<file path="src/rtl/sap_pkg.sv">
// Shared SAP definitions: bus/opcode widths, two-word opcode base,
// assembly FSM state encoding and classic SAP-1 opcode constants.
package sap_pkg;

   localparam int DEF_WORD_W = 8;
   localparam int DEF_OP_W   = 4;
   localparam logic [3:0] DEF_EXT_BASE = 4'hC;

   typedef enum logic {
      S_OPC = 1'b0,
      S_OPR = 1'b1
   } asm_state_t;

   localparam logic [3:0] OPC_LDA = 4'h0;
   localparam logic [3:0] OPC_ADD = 4'h1;
   localparam logic [3:0] OPC_SUB = 4'h2;
   localparam logic [3:0] OPC_OUT = 4'hE;
   localparam logic [3:0] OPC_HLT = 4'hF;

endpackage

</file>
<file path="src/rtl/ir_fifo.sv">
// Decoded-instruction FIFO: storage, pointers, count, push/pop/flush.
// Ports: clk, clr (async low), push, pop, flush, wdata -> head, full, empty.
module ir_fifo #(
   parameter int WIDTH = 12,
   parameter int DEPTH = 4
) (
   input  logic             clk,
   input  logic             clr,
   input  logic             push,
   input  logic             pop,
   input  logic             flush,
   input  logic [WIDTH-1:0] wdata,
   output logic [WIDTH-1:0] head,
   output logic             full,
   output logic             empty
);

   localparam int AW = $clog2(DEPTH);
   localparam int CW = AW + 1;

   logic [WIDTH-1:0] mem [DEPTH];
   logic [AW-1:0]    rd_ptr;
   logic [AW-1:0]    wr_ptr;
   logic [CW-1:0]    count;
   logic             do_push;
   logic             do_pop;

   assign empty = (count == '0);
   assign full  = (count == CW'(DEPTH));

   // A pop frees the slot a same-cycle push needs when full.
   assign do_pop  = pop && !empty && !flush;
   assign do_push = push && (!full || do_pop) && !flush;

   assign head = mem[rd_ptr];

   always_ff @(posedge clk or negedge clr) begin
      if (!clr) begin
         rd_ptr <= '0;
         wr_ptr <= '0;
         count  <= '0;
      end else if (flush) begin
         rd_ptr <= '0;
         wr_ptr <= '0;
         count  <= '0;
      end else begin
         if (do_push) wr_ptr <= wr_ptr + AW'(1);
         if (do_pop)  rd_ptr <= rd_ptr + AW'(1);
         unique case ({do_push, do_pop})
            2'b10:   count <= count + CW'(1);
            2'b01:   count <= count - CW'(1);
            default: count <= count;
         endcase
      end
   end

   always_ff @(posedge clk) begin
      if (do_push) mem[wr_ptr] <= wdata;
   end

endmodule

</file>
<file path="src/rtl/instruction_queue_reg.sv">
// Instruction queue register: assembles 1/2-word instructions from the
// W-bus and queues them. Ports: clk, clr, data_in, li, ei, next, flush
// -> data_out, seq, valid, full, partial, ovf.
import sap_pkg::*;

module instruction_queue_reg #(
   parameter int WORD_W = DEF_WORD_W,
   parameter int OP_W   = DEF_OP_W,
   parameter int DEPTH  = 4,
   parameter logic [OP_W-1:0] EXT_BASE = OP_W'(DEF_EXT_BASE)
) (
   input  logic              clk,
   input  logic              clr,
   input  logic [WORD_W-1:0] data_in,
   input  logic              li,
   input  logic              ei,
   input  logic              next,
   input  logic              flush,
   output logic [WORD_W-1:0] data_out,
   output logic [OP_W-1:0]   seq,
   output logic              valid,
   output logic              full,
   output logic              partial,
   output logic              ovf
);

   localparam int EW = OP_W + WORD_W;
   localparam int SW = WORD_W - OP_W;

   asm_state_t      state;
   asm_state_t      state_n;
   logic [OP_W-1:0] opc_q;
   logic [OP_W-1:0] opc_n;
   logic            ovf_n;
   logic [OP_W-1:0] opc;
   logic            room;
   logic            push_req;
   logic [EW-1:0]   entry;
   logic [EW-1:0]   head;
   logic            empty;

   assign opc  = data_in[WORD_W-1 -: OP_W];
   assign room = !full || (next && valid);

   ir_fifo #(
      .WIDTH (EW),
      .DEPTH (DEPTH)
   ) u_fifo (
      .clk   (clk),
      .clr   (clr),
      .push  (push_req),
      .pop   (next),
      .flush (flush),
      .wdata (entry),
      .head  (head),
      .full  (full),
      .empty (empty)
   );

   always_ff @(posedge clk or negedge clr) begin
      if (!clr) begin
         state <= S_OPC;
         opc_q <= '0;
         ovf   <= 1'b0;
      end else begin
         state <= state_n;
         opc_q <= opc_n;
         ovf   <= ovf_n;
      end
   end

   // A dropped word leaves the FSM where it was so it can be retried.
   always_comb begin
      state_n  = state;
      opc_n    = opc_q;
      ovf_n    = ovf;
      push_req = 1'b0;
      entry    = '0;
      if (flush) begin
         state_n = S_OPC;
      end else if (li) begin
         unique case (state)
            S_OPC: begin
               if (opc >= EXT_BASE) begin
                  opc_n   = opc;
                  state_n = S_OPR;
               end else begin
                  push_req = 1'b1;
                  entry    = {opc, {OP_W{1'b0}}, data_in[SW-1:0]};
                  if (!room) ovf_n = 1'b1;
               end
            end
            S_OPR: begin
               push_req = 1'b1;
               entry    = {opc_q, data_in};
               if (room) state_n = S_OPC;
               else      ovf_n   = 1'b1;
            end
            default: state_n = S_OPC;
         endcase
      end
   end

   assign valid    = !empty;
   assign partial  = (state == S_OPR);
   assign seq      = valid ? head[EW-1 -: OP_W] : '0;
   assign data_out = (ei && valid) ? head[WORD_W-1:0] : '0;

endmodule

</file>
<file path="config.mk">
export PLATFORM = ihp-sg13g2
export DESIGN_NAME = instruction_queue_reg
export DESIGN_NICKNAME = d
export VERILOG_FILES = /design/src/rtl/sap_pkg.sv /design/src/rtl/ir_fifo.sv /design/src/rtl/instruction_queue_reg.sv
export SDC_FILE = /design/constraint.sdc
export NUM_CORES = 1
export LEC_CHECK = 0
export ABC_AREA = 1
export BUFFER_PORTS_ARGS = -buffer_cell sg13g2_buf_2
export CAP_MARGIN = 20
export CORE_MARGIN = 30
export CORE_UTILIZATION = 53
export DETAILED_ROUTE_END_ITERATION = 10
export GPL_TIMING_DRIVEN = 0
export PLACE_DENSITY = 0.78
export SYNTH_ARGS = -nofsm -noshare
export SYNTH_HDL_FRONTEND = slang
export SYNTH_SLANG_ARGS = --single-unit
export TNS_END_PERCENT = 50
</file>
<file path="constraint.sdc">
create_clock -name clk -period 1.2 [get_ports clk]
set_input_delay 0.3 -clock clk [delete_from_list [all_inputs] [get_ports clk]]
set_output_delay 0.3 -clock clk [all_outputs]
set_load 0.05 [all_outputs]
</file>
Yosys cells after proc, flatten, opt, wreduce, memory -nomap -nowiden
Memory sizes are Yosys's and may differ from the RTL's.
Index checks and enable logic that the tools add are counted.
Word-level totals
  flip-flop bits (word level): 13
  bits in latches: 0
  bits in writable memories: 48
  bits in read-only memories: 0
  memories kept: 1
Operators by class
  $add $sub $neg: 4
  multipliers: 0
  div/mod/pow operators: 0
  order comparisons: 1
  eq/ne operators: 4
  shifts and indexed selects: 0
  multiplexer cells: 26
  bitwise gates (word level): 2
  reductions and logical operators: 17
Memory list
  u_fifo.mem: words 4, width 12, rd ports 1, clocked after Yosys merged registers in 0, write ports 1, RTL line ir_fifo.sv:21  | logic [WIDTH-1:0] mem [DEPTH];
Operators by type and width (number)
  12-bit two-way mux: 3
  12-bit case mux with 2 select lines: 1
  1-bit two-way mux: 11
  2-bit two-way mux: 4
  8-bit two-way mux: 1
  1-bit case mux with 2 select lines: 3
  3-bit case mux with 2 select lines: 1
  2-bit nonzero test: 3
  1-bit logical AND: 5
  2-bit by 1-bit adder with 2-bit output (second input constant): 2
  4-bit >= comparator (second input constant): 1
  4-bit two-way mux: 1
  4-bit AND reduction: 1
  3-bit by 1-bit adder with 3-bit output (second input constant): 1
  3-bit == test (second input constant): 1
  1-bit zero test: 3
  3-bit zero test: 1
  3-bit two-way mux: 1
  3-bit AND reduction: 1
  3-bit nonzero test: 1
  3-bit by 1-bit subtractor with 3-bit output (second input constant): 1
  2-bit by 1-bit == test with 1-bit output (second input constant): 1
  2-bit == test (second input constant): 1
  1-bit logical OR: 2
  2 further kinds: 3

Logic depth before layout (Yosys ltp)
Gate-level depths: netlist (run 1).
  depth after elaboration: 10
  gate-level depth with buffers: 12
  mapped depth without buffers: 11

Modules after synthesis
A second synthesis (run 1) with hierarchy kept.
Second synthesis, totals
  cell total of the unflattened synthesis: 366
  area total of the unflattened synthesis: 5709.5 um^2
Modules (own cells, without submodules)
  ir_fifo: times used 1, cells each 294, area each 4874.8 um^2, sequential area each 2694.4 um^2
  instruction_queue_reg: times used 1, cells each 72, area each 834.6 um^2, sequential area each 293.9 um^2

Worst setup path after synthesis (run 1)
No wires, ideal clock.
  kind: reg-to-output
  start: register u_fifo.count[0]
  end: output port data_out[0]
  arrival time: 1.096 ns
  data required time: 0.900 ns
  path slack: -0.196 ns
  cell stages (with the launch flop): 5
  path buffers: 0
  cells stage by stage: dfrbpq_1 > nor2_1 > nand2_1 > nand2_1 > a21oi_1
On the way
  longest elaborated chain between the ends: 4
RTL lines
  start: declaration: RTL line ir_fifo.sv:24  | logic [CW-1:0] count;
  start signal: assignment: RTL line ir_fifo.sv:50  | 2'b10: count <= count + CW'(1);
  start signal: assignment: RTL line ir_fifo.sv:51  | 2'b01: count <= count - CW'(1);
  start signal: assignment: RTL line ir_fifo.sv:52  | default: count <= count;
  3-bit zero test: RTL line ir_fifo.sv:28  | assign empty = (count == '0);
  1-bit zero test: RTL line instruction_queue_reg.sv:104  | assign valid = !empty;
  named net valid: RTL line instruction_queue_reg.sv:21  | output logic valid,
  1-bit logical AND: RTL line instruction_queue_reg.sv:107  | assign data_out = (ei && valid) ? head[WORD_W-1:0] : '0;
  8-bit two-way mux: RTL line instruction_queue_reg.sv:107
  end: declaration: RTL line instruction_queue_reg.sv:19  | output logic [WORD_W-1:0] data_out,
The timed path passes the listed nets, and every way through them passes these cells.

Worst setup path after layout (run 1)
  start: register u_fifo.rd_ptr[0]
  end: output port seq[2]
On the way
  longest elaborated chain between the ends: 2
RTL lines
  start: declaration: RTL line ir_fifo.sv:22  | logic [AW-1:0] rd_ptr;
  start signal: assignment: RTL line ir_fifo.sv:48  | if (do_pop) rd_ptr <= rd_ptr + AW'(1);
  memory read 4 x 12 bit
  4-bit two-way mux: RTL line instruction_queue_reg.sv:106  | assign seq = valid ? head[EW-1 -: OP_W] : '0;
  end: declaration: RTL line instruction_queue_reg.sv:20  | output logic [OP_W-1:0] seq,
Every way passes these cells.

==> results.json, run 1 <==
{
  "vias": 3206,
  "mostFrequentLayoutCells": "56 x dfrbpq_1, 50 x buf_1, 48 x tiehi",
  "synth_area_mm2": 0.00546,
  "antenna_found_initial": 0,
  "io-pin-count": 30,
  "crit_required_ns": 0.90,
  "numClockSinks": 61,
  "setup_slack_ns": -0.420,
  "cp_common_cell": "buf_8",
  "synth_warnings": 1,
  "synth_seq_cells": 61,
  "synth_cells": 341,
  "slew_headroom_pct": 87.2,
  "avgViaCountPerCell": 6.18,
  "totalWireLength_mm": 15.1,
  "power.density_mw_per_mm2": 954,
  "grt_pass1_vias": 2884,
  "rsz0062_at_grt": "true",
  "fin_crit_sh_pct": 135,
  "num_antenna_cells": 0,
  "setup_viol": 36,
  "hold_ws_ns": 0.183,
  "port_buffers": 29,
  "n_fill_cell": 290,
  "cp_num_buf_inv": 4,
  "yosysSeqAreaShare_pct": 54.8,
  "skew_ns": 0.00415,
  "multi_input_area_mm2": 0.00238,
  "postSynthAreaPerCell_um2": 16.0,
  "ir_drop_v": 0.00925,
  "nWellTaps": 0,
  "cpPeakStageDelay_ns": 0.20,
  "grt_overflow": 0,
  "final_common_cell": "dfrbpq_1",
  "cts_buffers": 17,
  "outcome": "finished with violations",
  "fin_nets": 520,
  "slew_violations": 0,
  "first_pass_iters": 4,
  "cts-htree-levels": 4,
  "grt_usage_pct": 6.94,
  "fanout_violations": 1,
  "drive_gt1_share_pct": 34.3,
  "ys_types": 25,
  "grt_pass1_wl_mm": 20.1,
  "leakage_nw": 196,
  "place_ws_ns": -0.841,
  "drt.antenna.violating_nets": 0,
  "clk_pin_slew_ns": 0.04,
  "hold_buffers": 0,
  "period_needed_ns": 1.62,
  "maxCapViolCount": 0,
  "route.detailed.drc": 0,
  "critPathKind": "reg2out",
  "grt_max_degree": 17,
  "violations": "fanout limit, setup timing",
  "drt_iter0_drc": 351,
  "cts_root_buffer": "buf_4",
  "insertion_delay_ns": 0.33,
  "gp_congestion": 0.522,
  "die_h_um": 161,
  "worstMarginPinSlew_ns": 0.321,
  "die_w_um": 161,
  "die_area_mm2": 0.0261,
  "crit_fanout": 7,
  "end_kind": "primary output",
  "place.detailed.hpwl_mm": 8.38,
  "power.total_mw": 7.98,
  "tns_ns": -4.18,
  "cp_top_family": "compound AO/OA/AOI/OAI gates",
  "initial_core_util_pct": 55.1,
  "critical_path.slowest_cell": "dfrbpq_2",
  "hold_viol_final": 0,
  "final_util_pct": 84.5,
  "hold_path.class": "in2reg",
  "fp-row-count": 26,
  "critPathArrivalTime_ns": 1.32,
  "cts_tree": "done",
  "seq_area_mm2": 0.00300,
  "start_kind": "register",
  "post_drt_wl_per_cell_um": 29.2,
  "syn_to_final_growth_pct": 53.4,
  "coreArea_mm2": 0.00991,
  "clk_path_buf_depth": 2,
  "fmax_mhz": 617,
  "crit_chain": "buf_8 > buf_16 > buf_4 > a21oi_1 > o21ai_1 > a21oi_2 > buf_8"
}
## metal layers
layer	global-route usage, %	wire length (um)	vias up
Metal2	18.9	8020	1536
Metal4	0.603	1420	2
Metal3	9.44	5680	208
Metal1	-	-	1460
Metal5	0	13	-
## where the power goes
group	switching, mW	total [mW]	internal, mW
clock	0.645	1.77	1.12
sequential	0.159	3.49	3.33
combinational	1.39	2.73	1.33
total	2.19	7.98	5.79
## synth_stat cells (all sizes together)
cell     n  area, um2
dfrbpq  61       2990
a21oi   60        544
nand2   42        308
inv     38        210
nor2    37        283
o21ai   37        336
nand2b  15        136
buf     14        180
mux2    12        218
nand3   11       99.8
nor3     5       52.6
nor2b    4       39.9
a21o     1       12.7
nor4     1       10.9
tiehi    1       7.26
xnor2    1       14.5
xor2     1       14.5
## final timing paths
| check | startpoint | slack [ns] | to | cells after the start |
|---|---|---|---|---|
| worst max-delay path | u_fifo.rd_ptr[0]$_DFFE_PN0P_ | -0.42 | seq[2] | 7 |
| worst min-delay path | flush | 0.18 | u_fifo.wr_ptr[1]$_DFFE_PN0P_ | 2 |
| worst max register to register | partial$_DFFE_PN0P_ | -0.03 | u_fifo.mem[2][10]$_DFFE_PP_ | 11 |
| worst min register to register | ovf$_DFFE_PN0P_ | 0.29 | ovf$_DFFE_PN0P_ | 1 |
| max in group asynchronous | clr | 0.76 | opc_q[1]$_DFFE_PN0P_ | 2 |
| min in group asynchronous | clr | 0.35 | u_fifo.rd_ptr[0]$_DFFE_PN0P_ | 2 |
## stage by stage
stage | instance area, um2 | cells
6_report | 8370 | 519
5_1_grt | 8370 | 519
4_1_cts | 7980 | 502
3_5_place_dp | 6350 | 435
3_3_place_gp | 6220 | 417
2_1_floorplan | 5960 | 388
## sequential cells by signal (all words and copies together), names as in the netlist
register / count
u_fifo.mem: 48
partial: 1
u_fifo.count: 3
ovf: 1
u_fifo.wr_ptr: 2
u_fifo.rd_ptr: 2
opc_q: 4
## what timing repair did
action | 4_1_cts | 5_1_grt
gates resized for setup | 133 | 37
setup buffers | 39 | 24
pin swaps | 31 | 19
setup endpoints to repair | 67 | 67
## final cells by class
type / count / area share (%)
Buffer: 13 / 4.18
Sequential cell: 61 / 35.8
Clock inverter: 3 / 0.195
Inverter: 38 / 2.84
Tie cell: 48 / 4.16
Timing Repair Buffer: 100 / 18.6
Clock buffer: 29 / 5.72
Multi-Input combinational cell: 227 / 28.4
## cell families (layout without fill, tap and decap cells)
kind of cell | Yosys count | in the layout | synth area share (%)
AND/OR/NAND/NOR | 115 | 115 | 17.1
buffers and inverters | 52 | 183 | 7.15
flip-flops | 61 | 61 | 54.8
multiplexers | 12 | 12 | 3.99
other | 1 | 48 | 0.133
XOR/XNOR | 2 | 2 | 0.532
AO/OA/AOI/OAI | 98 | 98 | 16.4
Power figures use the tool's default switching activity.
==> run 2, diff against run 1 <==
Settings changed: CELL_PAD_IN_SITES_DETAIL_PLACEMENT from default to 0, CELL_PAD_IN_SITES_GLOBAL_PLACEMENT from default to 1, CORE_UTILIZATION 53 to 42, PLACE_DENSITY 0.78 to default, PLACE_DENSITY_LB_ADDON from default to 0.1.
==> results.json, run 2 (synthesis gave the netlist of run 1 again) <==
{
  "dr.max_layer_used": "Metal4",
  "largest_reg_flops": 48,
  "wl_metal4_um": 165,
  "crit_chain": "buf_8 > buf_16 > buf_16 > buf_16 > o21ai_1 > a21oi_2 > buf_8",
  "critical_path.slowest_cell": "dfrbpq_2",
  "first_pass_iters": 7,
  "numClockSinks": 61,
  "fanout_violations": 1,
  "grt_overflow": 0,
  "crit_required_ns": 0.90,
  "drt_iter0_drc": 119,
  "switching_share_pct": 26.5,
  "grt_usage_pct": 5.48,
  "top_register": "u_fifo.mem",
  "syn_to_final_growth_pct": 53.7,
  "place_ws_ns": -0.872,
  "io-pin-count": 30,
  "num_antenna_cells": 0,
  "fin_nets": 514,
  "insertion_delay_ns": 0.33,
  "fin_cells": 513,
  "seq_power_share_pct": 45.2,
  "routed-wl-metal3_mm": 5.05,
  "skew_ns": 0.00318,
  "drive_gt1_share_pct": 38.0,
  "setup_viol": 44,
  "fp-row-count": 30,
  "ir_drop_v": 0.0111,
  "antenna_found_initial": 0,
  "cp_common_cell": "buf_16",
  "metal2Wirelength_mm": 7.02,
  "placed_area_mm2": 0.00635,
  "hold_buffers": 0,
  "post_drt_wl_per_cell_um": 23.9,
  "hold_path.class": "in2reg",
  "outcome": "finished with violations",
  "die_w_um": 174,
  "gp_congestion": 0.493,
  "place.detailed.hpwl_mm": 8.56,
  "dp_cells": 435,
  "grt_pass1_vias": 2892,
  "pwr-share-clk_pct": 22.6,
  "mostFrequentLayoutCells": "56 x dfrbpq_1, 48 x tiehi, 47 x buf_8",
  "reg_top3": "u_fifo.mem (48), opc_q (4), u_fifo.count (3)",
  "p_sw_mw": 2.05,
  "nWellTaps": 0,
  "hold_viol_final": 0,
  "critPathArrivalTime_ns": 1.22,
  "period_needed_ns": 1.52,
  "clk_path_buf_depth": 2,
  "cts_buffers": 17,
  "power.density_mw_per_mm2": 919,
  "violations": "fanout limit, setup timing",
  "critPathKind": "reg2out",
  "setup_slack_ns": -0.318,
  "start_kind": "register",
  "fmax_mhz": 659,
  "cp_top_family": "buffers and inverters",
  "grt_max_degree": 17,
  "n_fill_cell": 632,
  "route.detailed.drc": 0,
  "cpPeakStageDelay_ns": 0.21,
  "rsz0062_at_grt": "true",
  "totalWireLength_mm": 12.2,
  "coreArea_mm2": 0.0128,
  "clk_pin_slew_ns": 0.03,
  "maxCapViolCount": 0,
  "fin_area_mm2": 0.00838,
  "cts_tree": "done",
  "die_h_um": 174,
  "cp_num_buf_inv": 5,
  "port_buffers": 29,
  "cts_root_buffer": "buf_4",
  "fin_crit_sh_pct": 126,
  "die_area_mm2": 0.0303,
  "grt_pass1_wl_mm": 18.7,
  "leakage_nw": 357,
  "initial_core_util_pct": 42.5,
  "internal_power_mw": 5.66,
  "hold_ws_ns": 0.179,
  "cts-htree-levels": 4,
  "slew_headroom_pct": 87.7,
  "vias": 2732,
  "end_kind": "primary output",
  "worstMarginPinSlew_ns": 0.308,
  "slew_violations": 0,
  "p_comb_share_pct": 32.2,
  "drt.antenna.violating_nets": 0,
  "avgViaCountPerCell": 5.33,
  "final_common_cell": "dfrbpq_1",
  "crit_fanout": 8
}
-- run 2: cell types whose count changed in the layout (fill, tap and decap cells not counted), sizes merged --
| cell | change |
|---|---|
| buf | -6 |
-- run 2: worst paths after layout --
kind                       depth (start not counted)  slack (ns)                      endpoint                          from
max reg2reg                                       15       -0.08    u_fifo.mem[0][0]$_DFFE_PP_           partial$_DFFE_PN0P_
max in group asynchronous                          2        0.73          opc_q[1]$_DFFE_PN0P_                           clr
max                                                7       -0.32                   data_out[4]  u_fifo.rd_ptr[0]$_DFFE_PN0P_
min in group asynchronous                          2        0.33  u_fifo.rd_ptr[1]$_DFFE_PN0P_                           clr
min reg2reg                                        1        0.29               ovf$_DFFE_PN0P_               ovf$_DFFE_PN0P_
min                                                2        0.18  u_fifo.wr_ptr[1]$_DFFE_PN0P_                         flush
-- run 2: cell type report --
type / instances / area [um2] / share of cell area, %
plain buffers: 13 / 328 / 3.92
clock buffers: 29 / 479 / 5.71
clock inverters: 3 / 16.3 / 0.195
inverters: 38 / 245 / 2.92
multi-input cells: 227 / 2440 / 29.1
flip-flops and latches: 61 / 3000 / 35.7
tie cells: 48 / 348 / 4.15
repair buffers: 94 / 1530 / 18.3
-- run 2: worst register-to-register path, stage by stage (launching register included) --
cell	delay (ns)
dfrbpq_2	0.20
inv_4	0.03
nand2_2	0.03
buf_2	0.08
nor2b_2	0.04
nor2b_2	0.07
nand2_2	0.08
buf_8	0.09
buf_2	0.07
nor3_2	0.09
buf_8	0.10
buf_16	0.07
buf_16	0.07
buf_16	0.07
nor2_2	0.03
a21oi_1	0.05
-- run 2: routing by layer --
layer / GRT usage, % / vias to the layer above
Metal3: 8.66 / 36
Metal2: 13.7 / 1244
Metal4: 0.0871 / 0
Metal1: - / 1452
Metal5: 0 / -
-- run 2: repair_timing --
item | in CTS | in global routing
pin swaps | 34 | 30
gates resized for setup | 143 | 46
setup buffers | 57 | 18
endpoints found under the setup margin | 67 | 66
-- run 2: metrics by stage --
stage               utilization, %  TNS (ns)  power (mW)
floorplan                        -    -0.853        4.59
global placement              48.4    -21.59        5.02
detailed placement            49.4    -34.01        5.08
CTS                           62.7     -4.68        7.55
global route                  65.3    -10.65        8.05
finish                        65.3     -4.71        7.71
-- run 2: power groups by stage --
stage	combinational, mW	sequential [mW]	clock [mW]
floorplan	1.11	3.48	0
global placement	1.53	3.49	0
detailed placement	1.58	3.49	0
CTS	2.30	3.49	1.77
global route	2.67	3.51	1.87
finish	2.48	3.48	1.74
